===== src/rtl/qbus_pkg.sv =====
// Shared types and constants for the Qbus DMA master.
package qbus_pkg;

  typedef enum logic [2:0] {
    ST_IDLE, ST_REQ, ST_GRANT, ST_ADDR, ST_DATA, ST_REPLY, ST_END, ST_DONE
  } state_e;

  localparam logic [21:0] IO_PAGE_BASE    = 22'o17760000;
  localparam int          DEF_SETUP_CYC   = 8;
  localparam int          DEF_TIMEOUT_CYC = 1000;

  // Registered open-drain gate drives, 1 = line asserted.
  typedef struct packed {
    logic bsync;
    logic bdin;
    logic bdout;
    logic bwtbt;
    logic bbs7;
    logic bdmr;
    logic bsack;
    logic bdmgo;
  } gdrv_t;

  function automatic logic in_io_page(input logic [21:0] addr);
    return (addr & IO_PAGE_BASE) == IO_PAGE_BASE;
  endfunction

endpackage


===== src/rtl/qbus_sync.sv =====
// Two-flop synchronizer for active-low bus inputs; resets to the negated level.
module qbus_sync #(
  parameter int W = 1
) (
  input  logic         clock,
  input  logic         reset,
  input  logic [W-1:0] d_i,
  output logic [W-1:0] q_o
);

  logic [W-1:0] meta_q;
  logic [W-1:0] sync_q;

  always_ff @(posedge clock or posedge reset) begin
    if (reset) begin
      meta_q <= '1;
      sync_q <= '1;
    end else begin
      meta_q <= d_i;
      sync_q <= meta_q;
    end
  end

  assign q_o = sync_q;

endmodule


===== src/rtl/qbus_dma_master.sv =====
// Qbus DMA master: one DATI/DATO/DATOB transfer per bus tenure.
// Define QBUS_DMA_TIMEOUT_EN to abort a cycle when BRPLY never arrives.
module qbus_dma_master
  import qbus_pkg::*;
#(
  parameter int SETUP_CYC   = DEF_SETUP_CYC,
  parameter int TIMEOUT_CYC = DEF_TIMEOUT_CYC
) (
  input  logic        clock,
  input  logic        reset,
  input  logic        cmd_valid,
  output logic        cmd_ready,
  input  logic        cmd_write,
  input  logic        cmd_byte,
  input  logic [21:0] cmd_addr,
  input  logic [15:0] cmd_data,
  output logic        rsp_valid,
  output logic        rsp_error,
  output logic [15:0] rsp_data,
  input  logic [21:0] BDALf_IN,
  output logic [21:0] BDALf_OUT,
  output logic [21:0] BDALf_OE,
  output logic        Outbound,
  input  logic        BSYNCf,
  input  logic        BRPLYf,
  input  logic        BDMGIf,
  input  logic        BINITf,
  output logic        BSYNCg,
  output logic        BDINg,
  output logic        BDOUTg,
  output logic        BWTBTg,
  output logic        BBS7g,
  output logic        BDMRg,
  output logic        BSACKg,
  output logic        BDMGOg
);

  localparam int SW = $clog2(SETUP_CYC + 1);

  logic [3:0] sync_s;
  logic       bsync_s, brply_s, bdmgi_s, binit_s, accept_s;

  state_e      state_q, state_d;
  logic [SW-1:0] cnt_q, cnt_d;
  gdrv_t       g_q, g_d;
  logic [21:0] out_q, out_d, oe_q, oe_d;
  logic        outbound_q, rdy_q;
  logic [15:0] rdata_q, rdata_d;
  logic        rsp_valid_q, rsp_valid_d, rsp_error_q, rsp_error_d;
  logic [15:0] rsp_data_q, rsp_data_d;
  logic [21:0] addr_q;
  logic [15:0] data_q;
  logic        write_q, byte_q;
  logic        unused_bdal_hi;

`ifdef QBUS_DMA_TIMEOUT_EN
  localparam int TW = $clog2(TIMEOUT_CYC + 1);
  logic [TW-1:0] to_cnt_q, to_cnt_d;
  logic          err_q, err_d;
`else
  localparam int unused_timeout = TIMEOUT_CYC;
`endif

  qbus_sync #(.W(4)) u_sync (
    .clock (clock),
    .reset (reset),
    .d_i   ({BSYNCf, BRPLYf, BDMGIf, BINITf}),
    .q_o   (sync_s)
  );

  assign bsync_s        = ~sync_s[3];
  assign brply_s        = ~sync_s[2];
  assign bdmgi_s        = ~sync_s[1];
  assign binit_s        = ~sync_s[0];
  assign cmd_ready      = rdy_q & ~binit_s;
  assign accept_s       = (state_q == ST_IDLE) && cmd_valid && cmd_ready;
  assign unused_bdal_hi = ^BDALf_IN[21:16];

  always_comb begin
    state_d     = state_q;
    cnt_d       = cnt_q;
    g_d         = g_q;
    g_d.bdmgo   = 1'b0;
    out_d       = out_q;
    oe_d        = oe_q;
    rdata_d     = rdata_q;
    rsp_valid_d = 1'b0;
    rsp_error_d = 1'b0;
    rsp_data_d  = 16'h0000;
`ifdef QBUS_DMA_TIMEOUT_EN
    to_cnt_d    = to_cnt_q;
    err_d       = err_q;
`endif
    case (state_q)
      ST_IDLE: begin
        if (accept_s) begin
          state_d  = ST_REQ;
          g_d.bdmr = 1'b1;
`ifdef QBUS_DMA_TIMEOUT_EN
          err_d    = 1'b0;
`endif
        end else begin
          g_d.bdmgo = bdmgi_s && !cmd_valid;
        end
      end
      ST_REQ: begin
        if (bdmgi_s) begin
          state_d   = ST_GRANT;
          g_d.bdmr  = 1'b0;
          g_d.bsack = 1'b1;
        end
      end
      ST_GRANT: begin
        if (!bsync_s && !brply_s) begin
          state_d   = ST_ADDR;
          out_d     = addr_q;
          oe_d      = 22'h3FFFFF;
          g_d.bbs7  = in_io_page(addr_q);
          g_d.bwtbt = write_q;
          cnt_d     = '0;
        end
      end
      ST_ADDR: begin
        if (cnt_q == SW'(SETUP_CYC - 1)) begin
          state_d   = ST_DATA;
          g_d.bsync = 1'b1;
          g_d.bbs7  = 1'b0;
          cnt_d     = '0;
`ifdef QBUS_DMA_TIMEOUT_EN
          to_cnt_d  = '0;
`endif
          if (write_q) begin
            out_d     = {6'b000000, data_q};
            oe_d      = 22'h00FFFF;
            g_d.bwtbt = byte_q;
          end else begin
            out_d     = 22'h000000;
            oe_d      = 22'h000000;
            g_d.bwtbt = 1'b0;
            g_d.bdin  = 1'b1;
          end
        end else begin
          cnt_d = cnt_q + SW'(1);
        end
      end
      ST_DATA: begin
        // Writes first hold data for the setup time before strobing BDOUT.
        if (write_q && !g_q.bdout) begin
          if (cnt_q == SW'(SETUP_CYC - 1)) begin
            g_d.bdout = 1'b1;
`ifdef QBUS_DMA_TIMEOUT_EN
            to_cnt_d  = '0;
`endif
          end else begin
            cnt_d = cnt_q + SW'(1);
          end
        end else if (brply_s) begin
          state_d = ST_REPLY;
          cnt_d   = '0;
          if (write_q) begin
            g_d.bdout = 1'b0;
            out_d     = 22'h000000;
            oe_d      = 22'h000000;
          end
`ifdef QBUS_DMA_TIMEOUT_EN
        end else if (to_cnt_q == TW'(TIMEOUT_CYC)) begin
          state_d   = ST_END;
          err_d     = 1'b1;
          g_d.bdin  = 1'b0;
          g_d.bdout = 1'b0;
          g_d.bsync = 1'b0;
          g_d.bwtbt = 1'b0;
          out_d     = 22'h000000;
          oe_d      = 22'h000000;
        end else begin
          to_cnt_d = to_cnt_q + TW'(1);
`endif
        end
      end
      ST_REPLY: begin
        // Reads wait out the deskew time before sampling slave data.
        if (g_q.bdin) begin
          if (cnt_q == SW'(SETUP_CYC - 1)) begin
            rdata_d  = ~BDALf_IN[15:0];
            g_d.bdin = 1'b0;
          end else begin
            cnt_d = cnt_q + SW'(1);
          end
        end else if (!brply_s) begin
          state_d   = ST_END;
          g_d.bsync = 1'b0;
          g_d.bwtbt = 1'b0;
          out_d     = 22'h000000;
          oe_d      = 22'h000000;
        end
      end
      ST_END: begin
        state_d     = ST_DONE;
        g_d.bsack   = 1'b0;
        rsp_valid_d = 1'b1;
`ifdef QBUS_DMA_TIMEOUT_EN
        rsp_error_d = err_q;
        rsp_data_d  = (write_q || err_q) ? 16'h0000 : rdata_q;
`else
        rsp_data_d  = write_q ? 16'h0000 : rdata_q;
`endif
      end
      ST_DONE: state_d = ST_IDLE;
      default: state_d = ST_IDLE;
    endcase
    if ((state_q != ST_IDLE) && binit_s) begin
      state_d     = ST_IDLE;
      g_d         = '0;
      out_d       = 22'h000000;
      oe_d        = 22'h000000;
      rsp_valid_d = 1'b1;
      rsp_error_d = 1'b1;
      rsp_data_d  = 16'h0000;
    end
  end

  always_ff @(posedge clock or posedge reset) begin
    if (reset) begin
      state_q     <= ST_IDLE;
      cnt_q       <= '0;
      g_q         <= '0;
      out_q       <= 22'h000000;
      oe_q        <= 22'h000000;
      outbound_q  <= 1'b0;
      rdy_q       <= 1'b0;
      rdata_q     <= 16'h0000;
      rsp_valid_q <= 1'b0;
      rsp_error_q <= 1'b0;
      rsp_data_q  <= 16'h0000;
      addr_q      <= 22'h000000;
      data_q      <= 16'h0000;
      write_q     <= 1'b0;
      byte_q      <= 1'b0;
    end else begin
      state_q     <= state_d;
      cnt_q       <= cnt_d;
      g_q         <= g_d;
      out_q       <= out_d;
      oe_q        <= oe_d;
      outbound_q  <= |oe_d;
      rdy_q       <= (state_d == ST_IDLE);
      rdata_q     <= rdata_d;
      rsp_valid_q <= rsp_valid_d;
      rsp_error_q <= rsp_error_d;
      rsp_data_q  <= rsp_data_d;
      if (accept_s) begin
        addr_q  <= cmd_addr;
        data_q  <= cmd_data;
        write_q <= cmd_write;
        byte_q  <= cmd_write & cmd_byte;
      end
    end
  end

`ifdef QBUS_DMA_TIMEOUT_EN
  always_ff @(posedge clock or posedge reset) begin
    if (reset) begin
      to_cnt_q <= '0;
      err_q    <= 1'b0;
    end else begin
      to_cnt_q <= to_cnt_d;
      err_q    <= err_d;
    end
  end
`endif

  assign BDALf_OUT = out_q;
  assign BDALf_OE  = oe_q;
  assign Outbound  = outbound_q;
  assign BSYNCg    = g_q.bsync;
  assign BDINg     = g_q.bdin;
  assign BDOUTg    = g_q.bdout;
  assign BWTBTg    = g_q.bwtbt;
  assign BBS7g     = g_q.bbs7;
  assign BDMRg     = g_q.bdmr;
  assign BSACKg    = g_q.bsack;
  assign BDMGOg    = g_q.bdmgo;
  assign rsp_valid = rsp_valid_q;
  assign rsp_error = rsp_error_q;
  assign rsp_data  = rsp_data_q;

endmodule


===== config.mk =====
export PLATFORM = ihp-sg13g2
export DESIGN_NAME = qbus_dma_master
export DESIGN_NICKNAME = d
export VERILOG_FILES = /design/src/rtl/qbus_pkg.sv /design/src/rtl/qbus_sync.sv /design/src/rtl/qbus_dma_master.sv
export SDC_FILE = /design/constraint.sdc
export NUM_CORES = 1
export LEC_CHECK = 0
export BUFFER_PORTS_ARGS = -buffer_cell sg13g2_buf_2
export CAP_MARGIN = 20
export CORE_ASPECT_RATIO = 1.1
export CORE_MARGIN = 24
export CORE_UTILIZATION = 37
export CTS_CLUSTER_SIZE = 5
export DETAILED_ROUTE_END_ITERATION = 8
export PLACE_DENSITY = 0.63
export SYNTH_ARGS = -nofsm -noshare
export SYNTH_HDL_FRONTEND = slang
export SYNTH_HIERARCHICAL = 1
export SYNTH_SLANG_ARGS = --single-unit

===== constraint.sdc =====
create_clock -name clock -period 7.3 [get_ports clock]
set_clock_uncertainty 0.15 [all_clocks]
set_input_delay 1.095 -clock clock [delete_from_list [all_inputs] [get_ports clock]]
set_output_delay 1.095 -clock clock [all_outputs]
set_load 0.05 [all_outputs]

==> results.ini, run 1 <==
[run_status]
outcome = finished with violations
violations = max-fanout violations

[setup_path]
regToRegSetupSlack_ns = 5.03
worst-setup-path-type = input port to asynchronous set/reset pin
cp-startpoint = reset
crit_slowest_cell = buf_1
timing.rr.start = state_q[0]
crit_top_cell = buf_1
crit_chain = buf_2 -> inv_1 -> buf_1 -> buf_1 -> buf_1 -> buf_1 -> buf_1
r2r_end = data_q[10]
cp_slowest_stage_delay_ns = 0.25
start_kind = input port
reg2regPathDepth = 9
cp-end-kind = asynchronous set/reset pin
endpoint = BDALf_OE[11]
critPathMaxFanout = 8
cp.required_ns = 7.33
arrival_ns = 2.53

[route]
metal3WireLength_mm = 9.435
vias = 4443
drcViolationCount = 0
postRouteAntennaNets = 0
drt-metal2-wl_mm = 12.27
drtIter0Drc = 183
wl_per_cell_um = 29.89
finalWirelength_mm = 22.18
vias_per_cell = 5.988
wl_metal4_um = 475
firstDrtPassIters = 4

[die]
num_rows = 47
dieArea_um2 = 48830
io_pins = 141
core_um2 = 29250
die_h_um = 229.4
taps = 0
start_util_pct = 37.83
die_w_um = 212.9

[yosys]
synth.top_cell.area_share_pct = 63.32
yosysMostFrequentCell = dfrbpq_1
yosysWarnings = 4
yosys_most_used_dff = dfrbpq_1
synthTopCellsByArea = dfrbpq_1 63%, mux2_1 10%, o21ai_1 3.1%
synth_area_per_cell_um2 = 21.20
synth_seq_cells = 143
synth-seq-area-share_pct = 63.32
synth.largest_area_cell = dfrbpq_1
synth.distinct_cells = 32
synthCells = 522
syn_area_um2 = 11060
synthTopCellsByCount = 143 x dfrbpq_1, 61 x mux2_1, 38 x o21ai_1
syn-num-nets = 591

[clock_network]
clock-sinks = 143
cts_tree = done
clkTransAtPathRegs_ns = 0.02
cts_hold_buf = 0
cts_inserted_buffers = 49
post_cts_resized = 0
cts_root_buf = buf_8
cts_buffer_depth = 3
cts_setup_buffers = 0
worstSkewPairLatency_ns = 0.37
htreeDepth = 5

[place]
gp_congestion = 0.5336
portBuffers = 134
placed_area_um2 = 12270
dp_hpwl_mm = 17.24
placed_cells = 678

[cells_and_area]
fin_nets = 798
nFillCells = 1678
diodes = 0
layout.cells.non_filler = 742
area_growth_pct = 25.22
multi_input_area_um2 = 3400
seqCellArea_um2 = 7005
final_util_pct = 47.37
fin_area_um2 = 13850
layout-drive-gt1-share_pct = 26.55

[global_route]
antenna_found_initial = 0
grt_pass1_vias = 4823
grt_pass1_wl_mm = 34.08
grt_max_degree = 17
track_usage_pct = 6.191
grt_overflow_total = 0

[power_and_ir_drop]
ir_drop_uv = 1887
p_leak_nw = 1062
p_per_area_nw_per_um2 = 225.1

[worst_hold_path]
hold_path.class = flop to flop

[sta]
slew_headroom_pct = 81.48
slew_violations = 0
worst_slew_pin_slew_ns = 0.4644
fmax_ghz = 0.4007
fin_tns_setup_ns = 0
drv_fanout = 1
final.min_clock_period_ns = 2.496
hold_violations = 0
setup_violations = 0
fin_crit_sh_pct = 34.19
rsz0062_at_grt = no

[flow_run]
max_cap_viol_count = 0

sequential cells by signal, indices dropped and copies added, names as in the netlist, 3 cells and up:
register	cells
data_q	16
u_sync/q_o	4
rsp_data	16
cnt_q	4
BDALf_OUT	22
u_sync/meta_q	4
BDALf_OE	22
rdata_q	16
state_q	3
addr_q	22
placed cells by master, fill, tap and decap left out, types with 5 or more instances in the layout:
cell type / count
nand2b_1: 32
dfrbpq_1: 143
a22oi_1: 19
nand2_1: 28
nor3_1: 6
nand4_1: 5
nand3_1: 8
buf_16: 16
mux2_1: 61
buf_1: 59
o21ai_1: 38
inv_1: 42
inv_2: 10
nor4_1: 7
a21oi_1: 34
nor2_1: 16
and2_1: 24
buf_2: 134
buf_8: 33
worst min path at each step:
stage | start | end | slack, ns | depth (start not counted)
6_report | u_sync/meta_q[3] | u_sync/q_o[3] | 0.04 | 0
5_1_grt | u_sync/meta_q[2] | u_sync/q_o[2] | 0.04 | 0
2_1_floorplan | u_sync/meta_q[0] | u_sync/q_o[0] | 0.03 | 0
4_1_cts | u_sync/meta_q[3] | u_sync/q_o[3] | 0.04 | 0
3_5_place_dp | u_sync/meta_q[3] | u_sync/q_o[3] | 0.03 | 0
3_3_place_gp | u_sync/meta_q[3] | u_sync/q_o[3] | 0.04 | 0
area by class of cell:
cell class / instances / area share, %
repair buffers: 193 / 11.86
multi-input cells: 305 / 24.54
clock buffers: 49 / 10.86
inverters: 37 / 1.585
clock inverters: 15 / 0.5893
flip-flops and latches: 143 / 50.56
critical path: cells and delay by family:
kind                   cells  cell delay [ns]
buffers and inverters      7             1.43
per-layer routing:
metal,part of all wire [%],vias to the layer above,track usage [%]
Metal2,55,2059,15.91
Metal3,43,59,9.373
Metal5,0,-,0
Metal4,2.1,0,0.2364
Metal1,-,2325,-
kinds of logic after synthesis:
kind of cell	count (synthesis)	share of synthesized area [%]
and+or+nand+nor	147	12.20
AOI/OAI and AO/OA	97	8.521
buffers and inverters	74	5.953
DFF	143	63.32
muxes	61	10.00
power by group:
group	internal [mW]	total (mW)	switching, mW
clock network	0.655	0.930	0.274
registers	1.39	1.49	0.0959
logic	0.287	0.703	0.416
metrics by stage:
step / total power [mW] / hold WS (ns) / setup slack, ns
after floorplan: 2.016 / 0.03358 / 3.541
after global placement: 2.189 / 0.03559 / 4.443
after detailed placement: 2.209 / 0.03422 / 4.399
after CTS: 3.150 / 0.04083 / 4.774
after global routing: 3.254 / 0.04382 / 4.648
final: 3.119 / 0.04050 / 4.804
(Power assumes the default switching activity.)
==> run 2: changes to the inputs <==
- ABC_AREA: not set -> 1
- PLACE_DENSITY: 0.63 -> 0.65
- clock period: 7.3 -> 2.1 ns (I/O delays scaled with it)
==> results.ini, run 2 <==
[run_status]
outcome = finished with violations
violations = max-fanout violations

[clock_network]
cts_inserted_buffers = 49
worstSkewPairLatency_ns = 0.37
cts_tree = done
post_cts_resized = 0
cts_hold_buf = 62
cts_root_buf = buf_8
cts_setup_buffers = 0
clock-sinks = 143
cts_buffer_depth = 3
htreeDepth = 5
clkTransAtPathRegs_ns = 0.03

[die]
core_um2 = 29160
dieArea_um2 = 48690
io_pins = 141
die_w_um = 212.6
taps = 0
die_h_um = 229.1
num_rows = 47
start_util_pct = 37.81

[sta]
fmax_ghz = 0.5400
hold_violations = 0
final.min_clock_period_ns = 1.852
holdWs_ns = 0.03666
drv_fanout = 1
rsz0062_at_grt = no
fin_tns_setup_ns = 0
fin_crit_sh_pct = 88.18
setup_ws_ns = 0.2483
slew_violations = 0
setup_violations = 0
slew_headroom_pct = 86.51
worst_slew_pin_slew_ns = 0.3382

[worst_hold_path]
hold_path.class = flop to flop

[cells_and_area]
area_growth_pct = 36.42
diodes = 0
fin_area_um2 = 15040
final_common_cell = dfrbpq_1
final_util_pct = 51.57
layout.cells.non_filler = 871
layout-drive-gt1-share_pct = 28.01
fin_nets = 927
mostFrequentLayoutCells = 143 x dfrbpq_1, 139 x buf_2, 88 x nand2_1

[setup_path]
worst-setup-path-type = input port to flop
arrival_ns = 1.95
cp-end-kind = flop
cp.required_ns = 2.20
start_kind = input port
critPathMaxFanout = 6

[global_route]
grt_pass1_vias = 5203
grt_overflow_total = 0
grt_max_degree = 17
grt_pass1_wl_mm = 35.73
track_usage_pct = 6.496
antenna_found_initial = 0

[yosys]
synthTopCellsByCount = 143 x dfrbpq_1, 88 x nand2_1, 59 x inv_1
synth_area_per_cell_um2 = 19.28
syn-num-nets = 641
yosysWarnings = 4
synth_seq_cells = 143
synth-seq-area-share_pct = 63.54
yosysMostFrequentCell = dfrbpq_1
synthTopCellsByArea = dfrbpq_1 64%, mux2_1 6.6%, nand2_1 5.8%
yosys_most_used_dff = dfrbpq_1
synth.top_cell.area_share_pct = 63.54
synth.largest_area_cell = dfrbpq_1
synth.distinct_cells = 28
synthCells = 572
syn_area_um2 = 11030

[place]
gp_congestion = 0.5356
portBuffers = 134
placed_area_um2 = 12440
dp_hpwl_mm = 17.41
placed_cells = 745
dp_slack_ns = 0.3988

[flow_run]
max_cap_viol_count = 0

[route]
vias_per_cell = 5.440
firstDrtPassIters = 6
wl_per_cell_um = 26.37
postRouteAntennaNets = 0
drtIter0Drc = 189
finalWirelength_mm = 22.97
drcViolationCount = 0
vias = 4738

[power_and_ir_drop]
ir_drop_uv = 23250
p_per_area_nw_per_um2 = 741.9
finalPower_mw = 11.16
p_leak_nw = 1005

==> run 2: worst paths after layout <==
| check | startpoint | cells after the start | slack, ns | endpoint |
|---|---|---|---|---|
| max reg2reg | state_q[0] | 7 | 0.34 | byte_q |
| max in group asynchronous | reset | 4 | 1.17 | BDALf_OE[7] |
| max | cmd_valid | 9 | 0.25 | byte_q |
| min in group asynchronous | reset | 2 | 0.08 | u_sync/q_o[3] |
| min reg2reg | u_sync/meta_q[3] | 0 | 0.04 | u_sync/q_o[3] |
| min | u_sync/meta_q[3] | 0 | 0.04 | u_sync/q_o[3] |
==> run 2: logic make-up after synthesis <==
family / after synthesis / synth area share [%]
DFF: 143 / 63.54
buffers and inverters: 97 / 6.319
and+or+nand+nor: 201 / 15.72
AOI/OAI and AO/OA: 91 / 7.844
muxes: 40 / 6.583
==> run 2: critical path, cell delays in order <==
cell	delay, ns
dlygate4sd3_1	0.36
buf_2	0.08
nor2b_1	0.10
nand2_1	0.26
buf_1	0.20
inv_1	0.09
nand2_1	0.08
o21ai_1	0.09
dlygate4sd3_1	0.38
==> run 2: area by class of cell <==
| cell class | instances | area [µm²] |
|---|---|---|
| fillers | 1618 | 14120 |
| inverters | 73 | 431.8 |
| clock inverters | 15 | 81.65 |
| clock buffers | 49 | 1504 |
| flip-flops and latches | 143 | 7005 |
| repair buffers | 259 | 2694 |
| multi-input cells | 332 | 3324 |
==> run 2: layer usage <==
metal | part of all wire (%) | vias up | wire, µm | track usage (%)
Metal3 | 43 | 39 | 9783 | 10.04
Metal5 | 0 | - | 0 | 0
Metal4 | 0.51 | 0 | 117 | 0
Metal1 | - | 2591 | - | -
Metal2 | 57 | 2108 | 13070 | 16.68
==> run 2: power by group <==
group	internal, mW	switching, mW	total [mW]
sequential	4.86	0.317	5.17
combinational	0.999	1.74	2.74
clock	2.28	0.965	3.24
==> run 3: changes to the inputs <==
- CELL_PAD_IN_SITES_DETAIL_PLACEMENT: not set -> 1
- CELL_PAD_IN_SITES_GLOBAL_PLACEMENT: not set -> 2
- CORE_UTILIZATION: 37 -> 33
- GPL_TIMING_DRIVEN: not set -> 0
- PLACE_DENSITY: 0.65 -> 0.81
==> results.ini, run 3 (synthesis results as in run 2) <==
[global_route]
grt_overflow_total = 0
track_usage_pct = 7.166
grt_pass1_vias = 5718
grt_max_degree = 17
grt_pass1_wl_mm = 42.53
antenna_found_initial = 0

[place]
dp_hpwl_mm = 21.29
placed_area_um2 = 12580
gp_congestion = 0.5611
placed_cells = 753
portBuffers = 134

[sta]
hold_violations = 0
worst_slew_pin_slew_ns = 0.2790
setup_violations = 0
drv_fanout = 1
rsz0062_at_grt = no
slew_headroom_pct = 88.87
fin_tns_setup_ns = 0
final.min_clock_period_ns = 1.883
fmax_ghz = 0.5310
slew_violations = 0
fin_crit_sh_pct = 89.68

[power_and_ir_drop]
p_comb_share_pct = 25.7
finalPower_mw = 11.41
switching_power_mw = 3.216
p_per_area_nw_per_um2 = 750.1
ir_drop_uv = 10230
power_frac_seq_pct = 45.6
intPower_mw = 8.190
switching_share_pct = 28.19
p_leak_nw = 1162
clkPwrFrac_pct = 28.7

[cells_and_area]
area_growth_pct = 37.93
final_util_pct = 46.18
fin_nets = 937
seqCellArea_um2 = 7005
fin_area_um2 = 15210
final_common_cell = dfrbpq_1
diodes = 0
multi_input_area_um2 = 3328
mostFrequentLayoutCells = 143 x dfrbpq_1, 138 x buf_2, 87 x nand2_1
layout-drive-gt1-share_pct = 28.72
layout.cells.non_filler = 881
nFillCells = 2137

[die]
core_um2 = 32930
num_rows = 50
start_util_pct = 33.48
taps = 0
die_w_um = 222.3
io_pins = 141
dieArea_um2 = 53280
die_h_um = 239.7

[setup_path]
r2r_end = Outbound
arrival_ns = 1.98
cp_slowest_stage_delay_ns = 0.23
crit_slowest_cell = dfrbpq_1
cp-startpoint = state_q[2]
cp.required_ns = 2.20
crit_chain = inv_4 -> nor2_2 -> nand2_2 -> nor2_1 -> nor2_1 -> nand2_2 -> buf_8 -> buf_1 -> nand2_2 -> nand2_2 -> nand2_2 -> nand2_2 -> nor2_1 -> nand2_1 -> nor2_2 -> nand2_2
timing.rr.start = state_q[2]
regToRegSetupSlack_ns = 0.22
endpoint = Outbound
critPathMaxFanout = 8
cp-end-kind = flop
start_kind = flop
reg2regPathDepth = 16
worst-setup-path-type = flop to flop
crit_top_cell = nand2_2

[route]
drtIter0Drc = 223
drcViolationCount = 0
drt-metal2-wl_mm = 15.35
metal3WireLength_mm = 12.83
firstDrtPassIters = 4
wl_per_cell_um = 32.37
vias = 5095
postRouteAntennaNets = 0
finalWirelength_mm = 28.51
wl_metal4_um = 315
vias_per_cell = 5.783

[clock_network]
clock-sinks = 143
cts_tree = done
worstSkewPairLatency_ns = 0.37
htreeDepth = 5
cts_inserted_buffers = 49
cts_buffer_depth = 3
cts_root_buf = buf_8
clkTransAtPathRegs_ns = 0.02

[worst_hold_path]
min_from = u_sync/meta_q[3]
hold_path.class = flop to flop

[run_status]
outcome = finished with violations
violations = max-fanout violations

[flow_run]
max_cap_viol_count = 0

run 3: cell type report:
| class | instances | share of cell area, % |
|---|---|---|
| clock buffer | 49 | 9.890 |
| buffer | 24 | 1.754 |
| timing repair buffer | 245 | 17.04 |
| sequential | 143 | 46.06 |
| clock inverter | 15 | 0.5369 |
| multi-input combinational | 332 | 21.88 |
| inverter | 73 | 2.839 |
run 3: metal layers:
layer	track usage, %	share of wire, %
Metal2	17.96	54
Metal3	11.33	45
Metal4	0	1.1
Metal5	0	0.049
run 3: worst max-delay path, delay by kind of cell (launching register included):
kind,cells,cell delay (ns)
buffers and inverters,3,0.38
DFF,1,0.23
and+or+nand+nor,13,1.00
run 3: per-stage QoR:
stage | setup slack [ns] | hold WS [ns]
2_1_floorplan | 0.2480 | 0.03358
3_3_place_gp | -0.3054 | 0.03610
3_5_place_dp | 0.08455 | 0.03559
4_1_cts | 0.09857 | 0.003289
5_1_grt | 0.05040 | 0.04456
6_report | 0.2166 | 0.03866
run 3: how the worst min path moves through the flow:
stage	cells after the start	endpoint
CTS	2	data_q[14]
global route	0	u_sync/q_o[3]
global placement	0	u_sync/q_o[0]
detailed placement	0	u_sync/q_o[0]
finish	0	u_sync/q_o[3]
floorplan	0	u_sync/q_o[0]
run 3: power groups by stage:
stage	Combinational, mW	Clock, mW	Sequential (mW)
after floorplan	1.27	0	5.85
after global placement	2.72	0	5.21
after detailed placement	2.86	0	5.23
after CTS	2.95	3.30	5.21
after global routing	3.19	3.45	5.27
final	2.93	3.27	5.21
run 3: repair_timing:
| action | CTS | global route |
|---|---|---|
| setup endpoints to repair | 0 | 11 |
| endpoints found under the hold margin | 59 | 2 |
| hold buffers | 59 | 2 |
| resized for setup | 0 | 1 |
| setup buffers | 0 | 3 |
